===== src/rtl/judge3_vote_panel.sv =====
// Judge panel front end: opens a timed voting window on start, latches each
// judge's button press, and presents the majority verdict over valid/ready.
module judge3_vote_panel #(
  parameter int unsigned WIN_CYCLES = 1000
) (
  input  logic       clk,
  input  logic       rst_n,
  input  logic       start,
  input  logic       btn_a,
  input  logic       btn_b,
  input  logic       btn_c,
  output logic       busy,
  output logic [2:0] votes,
  output logic       res_valid,
  input  logic       res_ready,
  output logic       pass
);

  localparam int unsigned CW = $clog2(WIN_CYCLES + 1);

  typedef enum logic [1:0] {
    IDLE = 2'd0,
    VOTE = 2'd1,
    DONE = 2'd2
  } state_t;

  state_t         state_q, state_nx;
  logic [2:0]     votes_q, votes_nx;
  logic           pass_q, pass_nx;
  logic [CW-1:0]  cnt_q, cnt_nx;
  logic [2:0]     votes_or;
  logic           last_cycle;

  // Sticky vote accumulation including any press on the current cycle.
  assign votes_or   = votes_q | {btn_a, btn_b, btn_c};
  assign last_cycle = (cnt_q == CW'(WIN_CYCLES - 1));

  // State, vote, verdict and window-counter registers.
  always_ff @(posedge clk or negedge rst_n) begin
    if (!rst_n) begin
      state_q <= IDLE;
      votes_q <= '0;
      pass_q  <= 1'b0;
      cnt_q   <= '0;
    end else begin
      state_q <= state_nx;
      votes_q <= votes_nx;
      pass_q  <= pass_nx;
      cnt_q   <= cnt_nx;
    end
  end

  // Next-state logic; verdict is computed from the updated votes on exit
  // so that a press on the exit cycle still counts.
  always_comb begin
    state_nx = state_q;
    votes_nx = votes_q;
    pass_nx  = pass_q;
    cnt_nx   = cnt_q;
    unique case (state_q)
      IDLE: begin
        if (start) begin
          state_nx = VOTE;
          votes_nx = '0;
          pass_nx  = 1'b0;
          cnt_nx   = '0;
        end
      end
      VOTE: begin
        votes_nx = votes_or;
        cnt_nx   = cnt_q + CW'(1);
        if ((votes_or == 3'b111) || last_cycle) begin
          state_nx = DONE;
          pass_nx  = (votes_or[2] & votes_or[1]) |
                     (votes_or[2] & votes_or[0]) |
                     (votes_or[1] & votes_or[0]);
        end
      end
      DONE: begin
        if (res_ready) begin
          state_nx = IDLE;
        end
      end
      default: begin
        state_nx = IDLE;
      end
    endcase
  end

  // Status outputs decoded from the current state.
  always_comb begin
    busy      = (state_q != IDLE);
    res_valid = (state_q == DONE);
    votes     = votes_q;
    pass      = pass_q;
  end

endmodule


===== config.mk =====
export PLATFORM = ihp-sg13g2
export DESIGN_NAME = judge3_vote_panel
export DESIGN_NICKNAME = d
export VERILOG_FILES = /design/src/rtl/judge3_vote_panel.sv
export SDC_FILE = /design/constraint.sdc
export NUM_CORES = 1
export LEC_CHECK = 0
export BUFFER_PORTS_ARGS = -buffer_cell sg13g2_buf_2
export CORE_MARGIN = 20
export CORE_UTILIZATION = 35
export DETAILED_ROUTE_END_ITERATION = 8
export SLEW_MARGIN = 0
export SYNTH_ARGS = -nofsm -noshare
export SYNTH_HDL_FRONTEND = slang
export SYNTH_SLANG_ARGS = --single-unit

===== constraint.sdc =====
create_clock -name clk -period 1.4 [get_ports clk]
set_clock_uncertainty 0.05 [all_clocks]
set_input_delay 0 -clock clk [delete_from_list [all_inputs] [get_ports clk]]
set_output_delay 0 -clock clk [all_outputs]
set_load 0.01 [all_outputs]

# Word-level counts from Yosys, hierarchy flattened
# Cells that the tools add are included.
# totals
elab_cells,36
reg_bits,16
input_bits,7
# classes
reduce_logical,7
n_bitwise,6
addsub,1
muxes,11
eq_ne,7
# ops
op,count
case mux 10 bit (2 select lines),1
adder 10 x 1 -> 10 bit (second input constant),1
== test 10 bit (second input constant),1
2-to-1 mux 10 bit,1
2-to-1 mux 2 bit,3
case mux 2 bit (3 select lines),1
case mux 3 bit (2 select lines),1
AND reduction 3 bit,2
inequality test 2 bit (second input constant),2
nonzero test 2 bit,2
AND 1 bit,3
== test 3 bit (second input constant),1
2-to-1 mux 3 bit,1
bitwise OR 3 bit,1
== test 2 x 1 -> 1 bit (second input constant),1
== test 2 bit (second input constant),1
logical NOT 2 bit,1
2-to-1 mux 1 bit,2
inequality test 2 x 1 -> 1 bit (second input constant),1
bitwise OR 1 bit,2
case mux 1 bit (2 select lines),1
AND reduction 2 bit,1
logical OR 1 bit,1

# Logic depth before layout (Yosys ltp)
# Gate-level depths: netlist of run 1.
# depth
ltp_word,6
depth_mapped,6
ltp_nobuf,4

# Worst setup path before layout of run 1
# No wires, ideal clock.
# synth_timing
kind,reg-to-reg
startpoint,reg cnt_q[7]
endpoint,"reg pass_q, in the netlist pass"
setup_ns,0.121
setup_slack_ns,0.429
t_arrival_ns,0.800
period_less_slack_ns,0.971
path_stages_with_launch,5
path_buffers,0
t_required_ns,1.229
cell_sequence,dfrbpq_1 and4_1 nand4_1 a221oi_1 nand3b_1
# synth_between
elab_chain_cells,4
# synth_lines
element,line_no,rtl
from (decl),30,"logic [CW-1:0] cnt_q, cnt_nx;"
from (signal assigned),49,cnt_q <= cnt_nx;
== test 10 bit,36,assign last_cycle = (cnt_q == CW'(WIN_CYCLES - 1));
logical OR 1 bit,72,if ((votes_or == 3'b111) || last_cycle) begin
inequality test 2 bit (no line),--,
AND reduction 3 bit (no line),--,
to (signal assigned),48,pass_q <= pass_nx;
to (decl),29,"logic pass_q, pass_nx;"
# Every way passes these cells.
# A chain may end at the register's enable or synchronous reset.

# Worst setup path after layout of run 1
# Same ends and word-level chain as after synthesis.

==> results of run 1 <==
-- cell usage after synthesis --
library cell	number
dfrbpq_1	16
nand2_1	13
nor2_1	12
nand3_1	9
inv_1	8
a21oi_1	6
nand4_1	6
o21ai_1	6
a22oi_1	5
mux2_1	4
nand3b_1	3
or2_1	3
a21o_1	2
buf_4	2
nand2b_1	2
nor2b_1	2
nor3_1	2
a221oi_1	1
and2_1	1
and3_1	1
and3_2	1
and4_1	1
buf_1	1
buf_2	1
-- report_power, final --
| part | internal, mW | switching (mW) |
|---|---|---|
| clock | 0.0707 | 0.101 |
| sequential | 0.830 | 0.108 |
| combinational | 0.209 | 0.257 |
-- final cells by class --
class,instances,share of cell area
clock buffers,5,0.0237
inverters,8,0.0228
multi-input cells,80,0.405
flip-flops and latches,16,0.410
repair buffers,26,0.139
-- worst min-delay path, delay by kind of cell, from the launching register on --
| family | cells | cell delay [ns] |
|---|---|---|
| AOI/OAI and AO/OA | 1 | 0.05 |
| and+or+nand+nor | 1 | 0.04 |
| DFF | 1 | 0.20 |
-- worst max path at each step --
stage,startpoint,to,slack [ns],cells after the start
2_1_floorplan,cnt_q[7]$_DFFE_PN0P_,pass$_DFFE_PN0P_,0.43,4
3_3_place_gp,cnt_q[5]$_DFFE_PN0P_,pass$_DFFE_PN0P_,0.36,4
3_5_place_dp,cnt_q[7]$_DFFE_PN0P_,pass$_DFFE_PN0P_,0.31,4
4_1_cts,cnt_q[7]$_DFFE_PN0P_,pass$_DFFE_PN0P_,0.28,4
5_1_grt,cnt_q[0]$_DFFE_PN0P_,cnt_q[8]$_DFFE_PN0P_,0.22,4
6_report,cnt_q[7]$_DFFE_PN0P_,pass$_DFFE_PN0P_,0.27,4
-- registers in the layout, summed over array words and instances, names as in the netlist --
signal,cells
cnt_q,10
votes,3
state_q,2
pass,1
-- what timing repair did --
action                                 in CTS  in global routing
hold buffers                                6                  0
setup buffers                               0                  0
endpoints found under the hold margin       9                  0
-- routing by layer --
| metal | share of wire | vias to the layer above | global-route usage |
|---|---|---|---|
| Metal1 | - | 443 | - |
| Metal3 | 0.42 | 15 | 0.0594 |
| Metal5 | 0 | - | 0 |
| Metal2 | 0.55 | 366 | 0.0926 |
| Metal4 | 0.028 | 0 | 0 |
-- cells in the final DEF (no fill, tap or decap) --
master         count
a21o_1             2
a21oi_1            6
a221oi_1           1
a22oi_1            5
and2_1             1
and3_1             1
and3_2             1
and4_1             1
buf_1              8
buf_2             17
dfrbpq_1          16
dlygate4sd3_1      6
inv_1              8
mux2_1             4
nand2_1           13
nand2b_1           2
nand3_1            9
nand3b_1           3
nand4_1            6
nor2_1            12
nor2b_1            2
nor3_1             2
o21ai_1            6
or2_1              3
-- metrics by stage --
stage                     hold WS, ns  std cells  setup WS [ns]  area (um^2)  total power [mW]
after floorplan                0.0470        108          0.429         1650              1.26
after global placement          0.136        124          0.358         1770              1.39
after detailed placement        0.138        124          0.310         1770              1.41
after CTS                       0.277        135          0.285         1910              1.59
after global routing            0.290        135          0.217         1910              1.68
final                           0.272        135          0.266         1910              1.58
-- logic make-up (layout without fill, tap and decap cells) --
group | count (synthesis) | in the layout
AO/OA/AOI/OAI | 20 | 20
buffers and inverters | 12 | 39
multiplexers | 4 | 4
AND/OR/NAND/NOR | 56 | 56
flip-flops | 16 | 16
==> impl_metrics.ini, run 1 <==
[synth]
synth.top_cell.area_share = 0.476
syn_avg_cell_area_um2 = 15.2
synth_compound_area_frac = 0.123
synth_comb_area_leader = simple AND/OR/NAND/NOR gates
synthMuxAreaShare = 0.0441
syn_nets = 115
ys_warn_count = 1
ys_ff_latch = 16
ys_seq_area_frac = 0.476
synth_xor_area_frac = 0
synth_top_cell_by_area = dfrbpq_1
synth.distinct_cells = 24
synthTopCellsByArea = dfrbpq_1 (48%), nand2_1 (5.7%), nor2_1 (5.3%), nand3_1 (5.0%), mux2_1 (4.4%)
synth_area_mm2 = 0.00165
syn_inst = 108
yosys.area_share.simple = 0.302

[cts]
clock-sinks = 16
insertion_delay_ns = 0.18
cts_root_buf = buf_2
cts_tree = done
clkTransAtPathRegs_ns = 0.05
clock_path_buffers = 2
ctsResizeCount = 0
htreeDepth = 2
cts_buffers = 5

[timing]
fmax_mhz = 882
fin_crit_ns = 1.13
drv_slew = 0
rsz0062_at_grt = false
setup_viol = 0
tightest_slew_ns = 0.231
tns_ns = 0
drv_fanout = 0
finalCritPeriodShare = 0.810
slew_headroom = 0.908
hold_viol = 0

[route]
antenna_left = 0
post_drt_wl_per_cell_um = 22.1
via_per_inst = 6.10
wl_metal3_mm = 1.26
drc = 0
wl_metal2_mm = 1.64
vias = 824
dr.pass1.iters = 4
route.metal4.wl_um = 85
routed_wl_mm = 2.99
drt_iter0_drc = 92

[hold_path]
hold_path_class = reg -> reg
min_from = votes[2]$_DFFE_PN0P_
hold_depth = 2
hold_end = votes[2]$_DFFE_PN0P_

[die]
row_count = 17
die_area_mm2 = 0.0118
start_util = 0.376
die_h_um = 109
coreArea_mm2 = 0.00438
die_w_um = 109
taps = 0
ioPinCount = 13

[critical_path]
path_cells = and4_1 > nand4_1 > a221oi_1 > nand3b_1
crit_arrival_ns = 1.15
timing.rr.start = cnt_q[7]$_DFFE_PN0P_
required_ns = 1.41
critPathCaptureType = flip-flop
worst-setup-path-type = reg -> reg
rr_endpoint = pass$_DFFE_PN0P_
cp_max_fo = 6
reg2reg_slack_ns = 0.27
cp_top_family = simple AND/OR/NAND/NOR gates
cpPeakStageDelay_ns = 0.24
start_kind = flip-flop
cpMaxStageDelayCell = dfrbpq_1
critPathBufInv = 0
reg2reg_depth = 4

[global_route]
grt_pass1_wl_mm = 4.86
grt_start_max_net_pins = 9
grt_pass1_vias = 849
globalRouteOverflowTotal = 0
antenna_found_initial = 0
track_usage = 0.0370

[run]
cap_violations = 0

[placement]
io_buffers = 12
hpwlAfterDp_mm = 2.27
place_congestion = 0.489

[final_layout]
area_growth_pct = 16.1
fillers = 284
final_core_util = 0.436
final_nets = 144
layout-drive-gt1-share = 0.133
seqCellArea_um2 = 784
multi_input_area_um2 = 773
diodes = 0

[power]
peakVddDrop_uv = 4180
p_leak_nw = 160
p_per_area_mw_per_mm2 = 825

[run_status]
status = completed
Note: power is estimated with default switching activity, not from simulation.
==> run 2: changes to the inputs <==
- ABC_AREA: default -> 1
- clock period: 1.4 -> 1.2 ns (I/O delays scaled with it)
==> impl_metrics.ini, run 2 <==
[route]
drc = 0
route.metal4.wl_um = 6
vias = 680
antenna_left = 0
dr.pass1.iters = 4
post_drt_wl_per_cell_um = 19.6
routed.top_layer = Metal4
wl_metal2_mm = 1.18
via_per_inst = 5.57
routed_wl_mm = 2.39
drt_iter0_drc = 28
wl_metal3_mm = 1.21

[power]
p_leak_nw = 149
p_per_area_mw_per_mm2 = 985
peakVddDrop_uv = 3280
power.total_mw = 1.66

[timing]
setup_ws_ns = 0.247
hold_viol = 0
fin_crit_ns = 0.953
drv_fanout = 0
setup_viol = 0
fmax_mhz = 1050
tightest_slew_ns = 0.284
finalCritPeriodShare = 0.795
slew_headroom = 0.887
rsz0062_at_grt = false
tns_ns = 0
drv_slew = 0
holdWs_ns = 0.0452

[die]
taps = 0
coreArea_mm2 = 0.00398
die_w_um = 106
die_h_um = 106
ioPinCount = 13
start_util = 0.385
die_area_mm2 = 0.0113
row_count = 16

[synth]
synth_comb_area_leader = simple AND/OR/NAND/NOR gates
synth.distinct_cells = 20
synthFlopType = dfrbpq_1
synth_xor_area_frac = 0
yosys.area_share.simple = 0.291
synth_compound_area_frac = 0.107
synth_top_cell_by_area = dfrbpq_1
synthTopCellsByArea = dfrbpq_1 (51%), nand2_1 (6.6%), a21oi_1 (5.3%), nor2_1 (5.2%), inv_1 (4.6%)
syn_avg_cell_area_um2 = 15.0
synth_common_cells = dfrbpq_1 (16), nand2_1 (14), inv_1 (13)
synth.most_common_cell = dfrbpq_1
ys_seq_area_frac = 0.511
synth.top_cell.area_share = 0.511
syn_inst = 102
ys_warn_count = 1
ys_ff_latch = 16
synth_area_mm2 = 0.00153
syn_nets = 109
synthMuxAreaShare = 0

[placement]
place_congestion = 0.468
placed_cell_area_mm2 = 0.00162
pre_cts_slack_ns = 0.253
dp.cells = 116
hpwlAfterDp_mm = 1.89
io_buffers = 12

[cts]
cts_post_setup_buffers_inserted = 0
clock-sinks = 16
clkTransAtPathRegs_ns = 0.05
htreeDepth = 2
cts_buffers = 5
clock_path_buffers = 2
cts_root_buf = buf_2
insertion_delay_ns = 0.19
cts_tree = done

[final_layout]
largest-register = cnt_q
finalInstanceArea_mm2 = 0.00169
fillers = 252
largest_reg_flops = 10
area_growth_pct = 9.94
layout_common_cells = buf_2 (17), dfrbpq_1 (16), nand2_1 (14)
layout-drive-gt1-share = 0.230
fin_cells = 122
final_core_util = 0.424
layout_commonest_cell = buf_2
diodes = 0
final_nets = 131

[global_route]
track_usage = 0.0352
antenna_found_initial = 0
grt_pass1_vias = 719
grt_pass1_wl_mm = 4.13
grt_start_max_net_pins = 9
globalRouteOverflowTotal = 0

[hold_path]
hold_path_class = in -> reg

[run_status]
status = completed

[critical_path]
start_kind = flip-flop
worst-setup-path-type = reg -> reg
reg2reg_slack_ns = 0.25
cp_max_fo = 7
cpMaxStageDelayCell = dfrbpq_1
crit_arrival_ns = 0.98
path_cells = inv_2 > nor2_2 > buf_1 > nand4_1 > nand3_1 > nand2_1
critPathCaptureType = flip-flop
cpPeakStageDelay_ns = 0.20
required_ns = 1.23

[run]
cap_violations = 0
[run 2: cell count changes after synthesis, sizes merged, moves of 4 or more]
cell / before / now
inv: 8 / 16
a22oi: 5 / 0
a21oi: 6 / 10
mux2: 4 / 0
[run 2: final cells by class]
class,instances,area [um^2],share of cell area
inverters,16,92.5,0.0549
flip-flops and latches,16,784,0.465
clock buffers,5,45.4,0.0269
multi-input cells,68,610,0.362
repair buffers,17,154,0.0915
[run 2: cells by family after synthesis]
logic type,count (synthesis)
AO/OA/AOI/OAI,17
buffers and inverters,18
flip-flops,16
AND/OR/NAND/NOR,51
[run 2: worst paths after layout]
path | start | endpoint | cells past startpoint
worst max-delay path | state_q[0]$_DFFE_PN0P_ | cnt_q[9]$_DFFE_PN0P_ | 6
worst min-delay path | btn_a | votes[2]$_DFFE_PN0P_ | 4
worst max register to register | state_q[0]$_DFFE_PN0P_ | cnt_q[9]$_DFFE_PN0P_ | 6
worst min register to register | cnt_q[8]$_DFFE_PN0P_ | cnt_q[8]$_DFFE_PN0P_ | 2
max in group asynchronous | rst_n | votes[1]$_DFFE_PN0P_ | 3
min in group asynchronous | rst_n | cnt_q[8]$_DFFE_PN0P_ | 2
[run 2: worst max-delay path: cells and delay by family, from the launching register on]
family	cells	cell delay, ns
flops	1	0.20
buf+inv	2	0.22
simple gates	4	0.38
[run 2: timing repair]
item	CTS	global route
resized for setup	0	0
endpoints found under the hold margin	1	0
hold buffers	1	0
endpoints found under the setup margin	0	0
[run 2: report_power, final]
group          internal [mW]  switching [mW]
registers              0.929          0.0658
clock network         0.0823           0.118
logic                  0.177           0.288
[run 2: per-layer routing]
layer	global-route usage	vias up
Metal5	0	-
Metal2	0.0782	297
Metal1	-	381
Metal4	0	0
Metal3	0.0639	2
==> run 3: changes to the inputs <==
- ABC_AREA: 1 -> 0
- clock period: 1.2 -> 0.8 ns (I/O delays scaled with it)
==> impl_metrics.ini, run 3 (synthesis gave the netlist of run 1 again) <==
[die]
start_util = 0.376
coreArea_mm2 = 0.00438
taps = 0
ioPinCount = 13
die_h_um = 109
die_area_mm2 = 0.0118
row_count = 17
die_w_um = 109

[critical_path]
cp_max_fo = 3
path_cells = and4_1 > nand4_1 > a221oi_1 > nand3b_1
required_ns = 0.82
reg2reg_slack_ns = -0.21
cpMaxStageDelayCell = dfrbpq_2
reg2reg_depth = 4
cpPeakStageDelay_ns = 0.20
critPathCaptureType = flip-flop
start_kind = flip-flop
crit_arrival_ns = 1.03
rr_endpoint = pass$_DFFE_PN0P_
critPathBufInv = 0
cp_top_family = simple AND/OR/NAND/NOR gates
worst-setup-path-type = reg -> reg
timing.rr.start = cnt_q[5]$_DFFE_PN0P_

[global_route]
grt_pass1_wl_mm = 6.34
globalRouteOverflowTotal = 0
antenna_found_initial = 0
track_usage = 0.0477
grt_pass1_vias = 998
grt_start_max_net_pins = 9

[route]
dr.pass1.iters = 4
drc = 0
wl_metal3_mm = 1.53
drt_iter0_drc = 77
wl_metal2_mm = 2.42
antenna_left = 0
routed_wl_mm = 4.16
route.metal4.wl_um = 219
vias = 1065
post_drt_wl_per_cell_um = 22.9
via_per_inst = 5.85

[cts]
clkTransAtPathRegs_ns = 0.06
htreeDepth = 2
insertion_delay_ns = 0.19
cts_buffers = 5
cts_tree = done
cts_root_buf = buf_2
clock-sinks = 16
clock_path_buffers = 2

[final_layout]
largest-register = cnt_q
layout_common_cells = buf_1 (34), buf_2 (24), nor2_1 (10)
area_growth_pct = 55.2
layout_commonest_cell = buf_1
finalInstanceArea_mm2 = 0.00255
largest_reg_flops = 10
final_nets = 189
layout-drive-gt1-share = 0.313
final_core_util = 0.583
fillers = 233
diodes = 0

[power]
p_seq_frac = 0.422
swShare = 0.296
clkPwrFrac = 0.093
comb_power_share = 0.485
p_leak_nw = 136
netSwitchingPower_mw = 1.11
power.total_mw = 3.76
peakVddDrop_uv = 11500
internal_power_mw = 2.65
p_per_area_mw_per_mm2 = 1470

[run_status]
status = complete, but fails checks
violations = setup timing

[placement]
hpwlAfterDp_mm = 2.77
placed_cell_area_mm2 = 0.00204
io_buffers = 12
place_congestion = 0.496
pre_cts_slack_ns = -0.188

[hold_path]
hold_end = votes[1]$_DFFE_PN0P_
min_from = start
hold_path_class = in -> reg
hold_depth = 4

[timing]
drv_fanout = 0
holdWs_ns = 0.0403
fin_crit_ns = 1.01
rsz0062_at_grt = true
slew_headroom = 0.927
drv_slew = 0
tightest_slew_ns = 0.184
setup_viol = 14
fmax_mhz = 994
finalCritPeriodShare = 1.26
setup_ws_ns = -0.206
hold_viol = 0

[run]
cap_violations = 0
run 3: cell count changes in the layout (fill, tap and decap cells not counted), moves of 4 or more:
| cell | change |
|---|---|
| buf_1 | +30 |
| mux2_1 | +4 |
| dfrbpq_1 | -8 |
| nand2_1 | -5 |
| buf_2 | +7 |
| dlygate4sd3_1 | +5 |
| dfrbpq_2 | +8 |
| inv_1 | -7 |
| buf_4 | +4 |
| buf_8 | +8 |
| a22oi_1 | +5 |
run 3: layout make-up:
cell class              count  area [um^2]  share of cell area
repair buffers             71          840               0.329
clock buffers               7         59.9              0.0234
flip-flops and latches     16          798               0.312
multi-input cells          80          809               0.317
inverters                   8         47.2              0.0185
run 3: worst max path at each step:
stage	startpoint	to	slack (ns)	depth (start not counted)
floorplan	cnt_q[1]$_DFFE_PN0P_	pass$_DFFE_PN0P_	-0.11	4
global placement	cnt_q[0]$_DFFE_PN0P_	cnt_q[8]$_DFFE_PN0P_	-0.12	4
detailed placement	cnt_q[8]$_DFFE_PN0P_	pass$_DFFE_PN0P_	-0.19	4
CTS	cnt_q[8]$_DFFE_PN0P_	pass$_DFFE_PN0P_	-0.19	4
global route	cnt_q[8]$_DFFE_PN0P_	pass$_DFFE_PN0P_	-0.24	4
finish	cnt_q[5]$_DFFE_PN0P_	pass$_DFFE_PN0P_	-0.21	4
run 3: what timing repair did:
| item | 4_1_cts | 5_1_grt |
|---|---|---|
| setup buffers | 11 | 8 |
| endpoints found under the setup margin | 18 | 18 |
| hold buffers | 6 | 0 |
| resized for setup | 20 | 16 |
| endpoints found under the hold margin | 7 | 0 |
| pin swaps | 16 | 14 |
run 3: through the flow:
| stage | std cells | TNS [ns] |
|---|---|---|
| after global placement | 153 | -0.933 |
| after detailed placement | 153 | -1.36 |
| after CTS | 175 | -1.29 |
| after floorplan | 108 | -0.390 |
| after global routing | 182 | -2.22 |
| final | 182 | -1.53 |
run 3: power by group through the flow:
stage / Combinational [mW] / Clock, mW / Sequential (mW)
floorplan: 0.590 / 0 / 1.63
global placement: 1.11 / 0 / 1.58
detailed placement: 1.17 / 0 / 1.59
CTS: 1.49 / 0.364 / 1.59
global route: 1.97 / 0.394 / 1.60
finish: 1.82 / 0.348 / 1.59
run 3: per-layer routing:
| metal | part of all wire | GRT usage |
|---|---|---|
| Metal2 | 0.58 | 0.134 |
| Metal3 | 0.37 | 0.0636 |
| Metal4 | 0.053 | 0.00324 |
| Metal5 | 0 | 0 |
run 3: worst register-to-register path, stage delays in order (launching register included):
cell and delay [ns]:
dfrbpq_2 0.20, and4_1 0.17, nand4_1 0.18, a221oi_1 0.19, nand3b_1 0.10
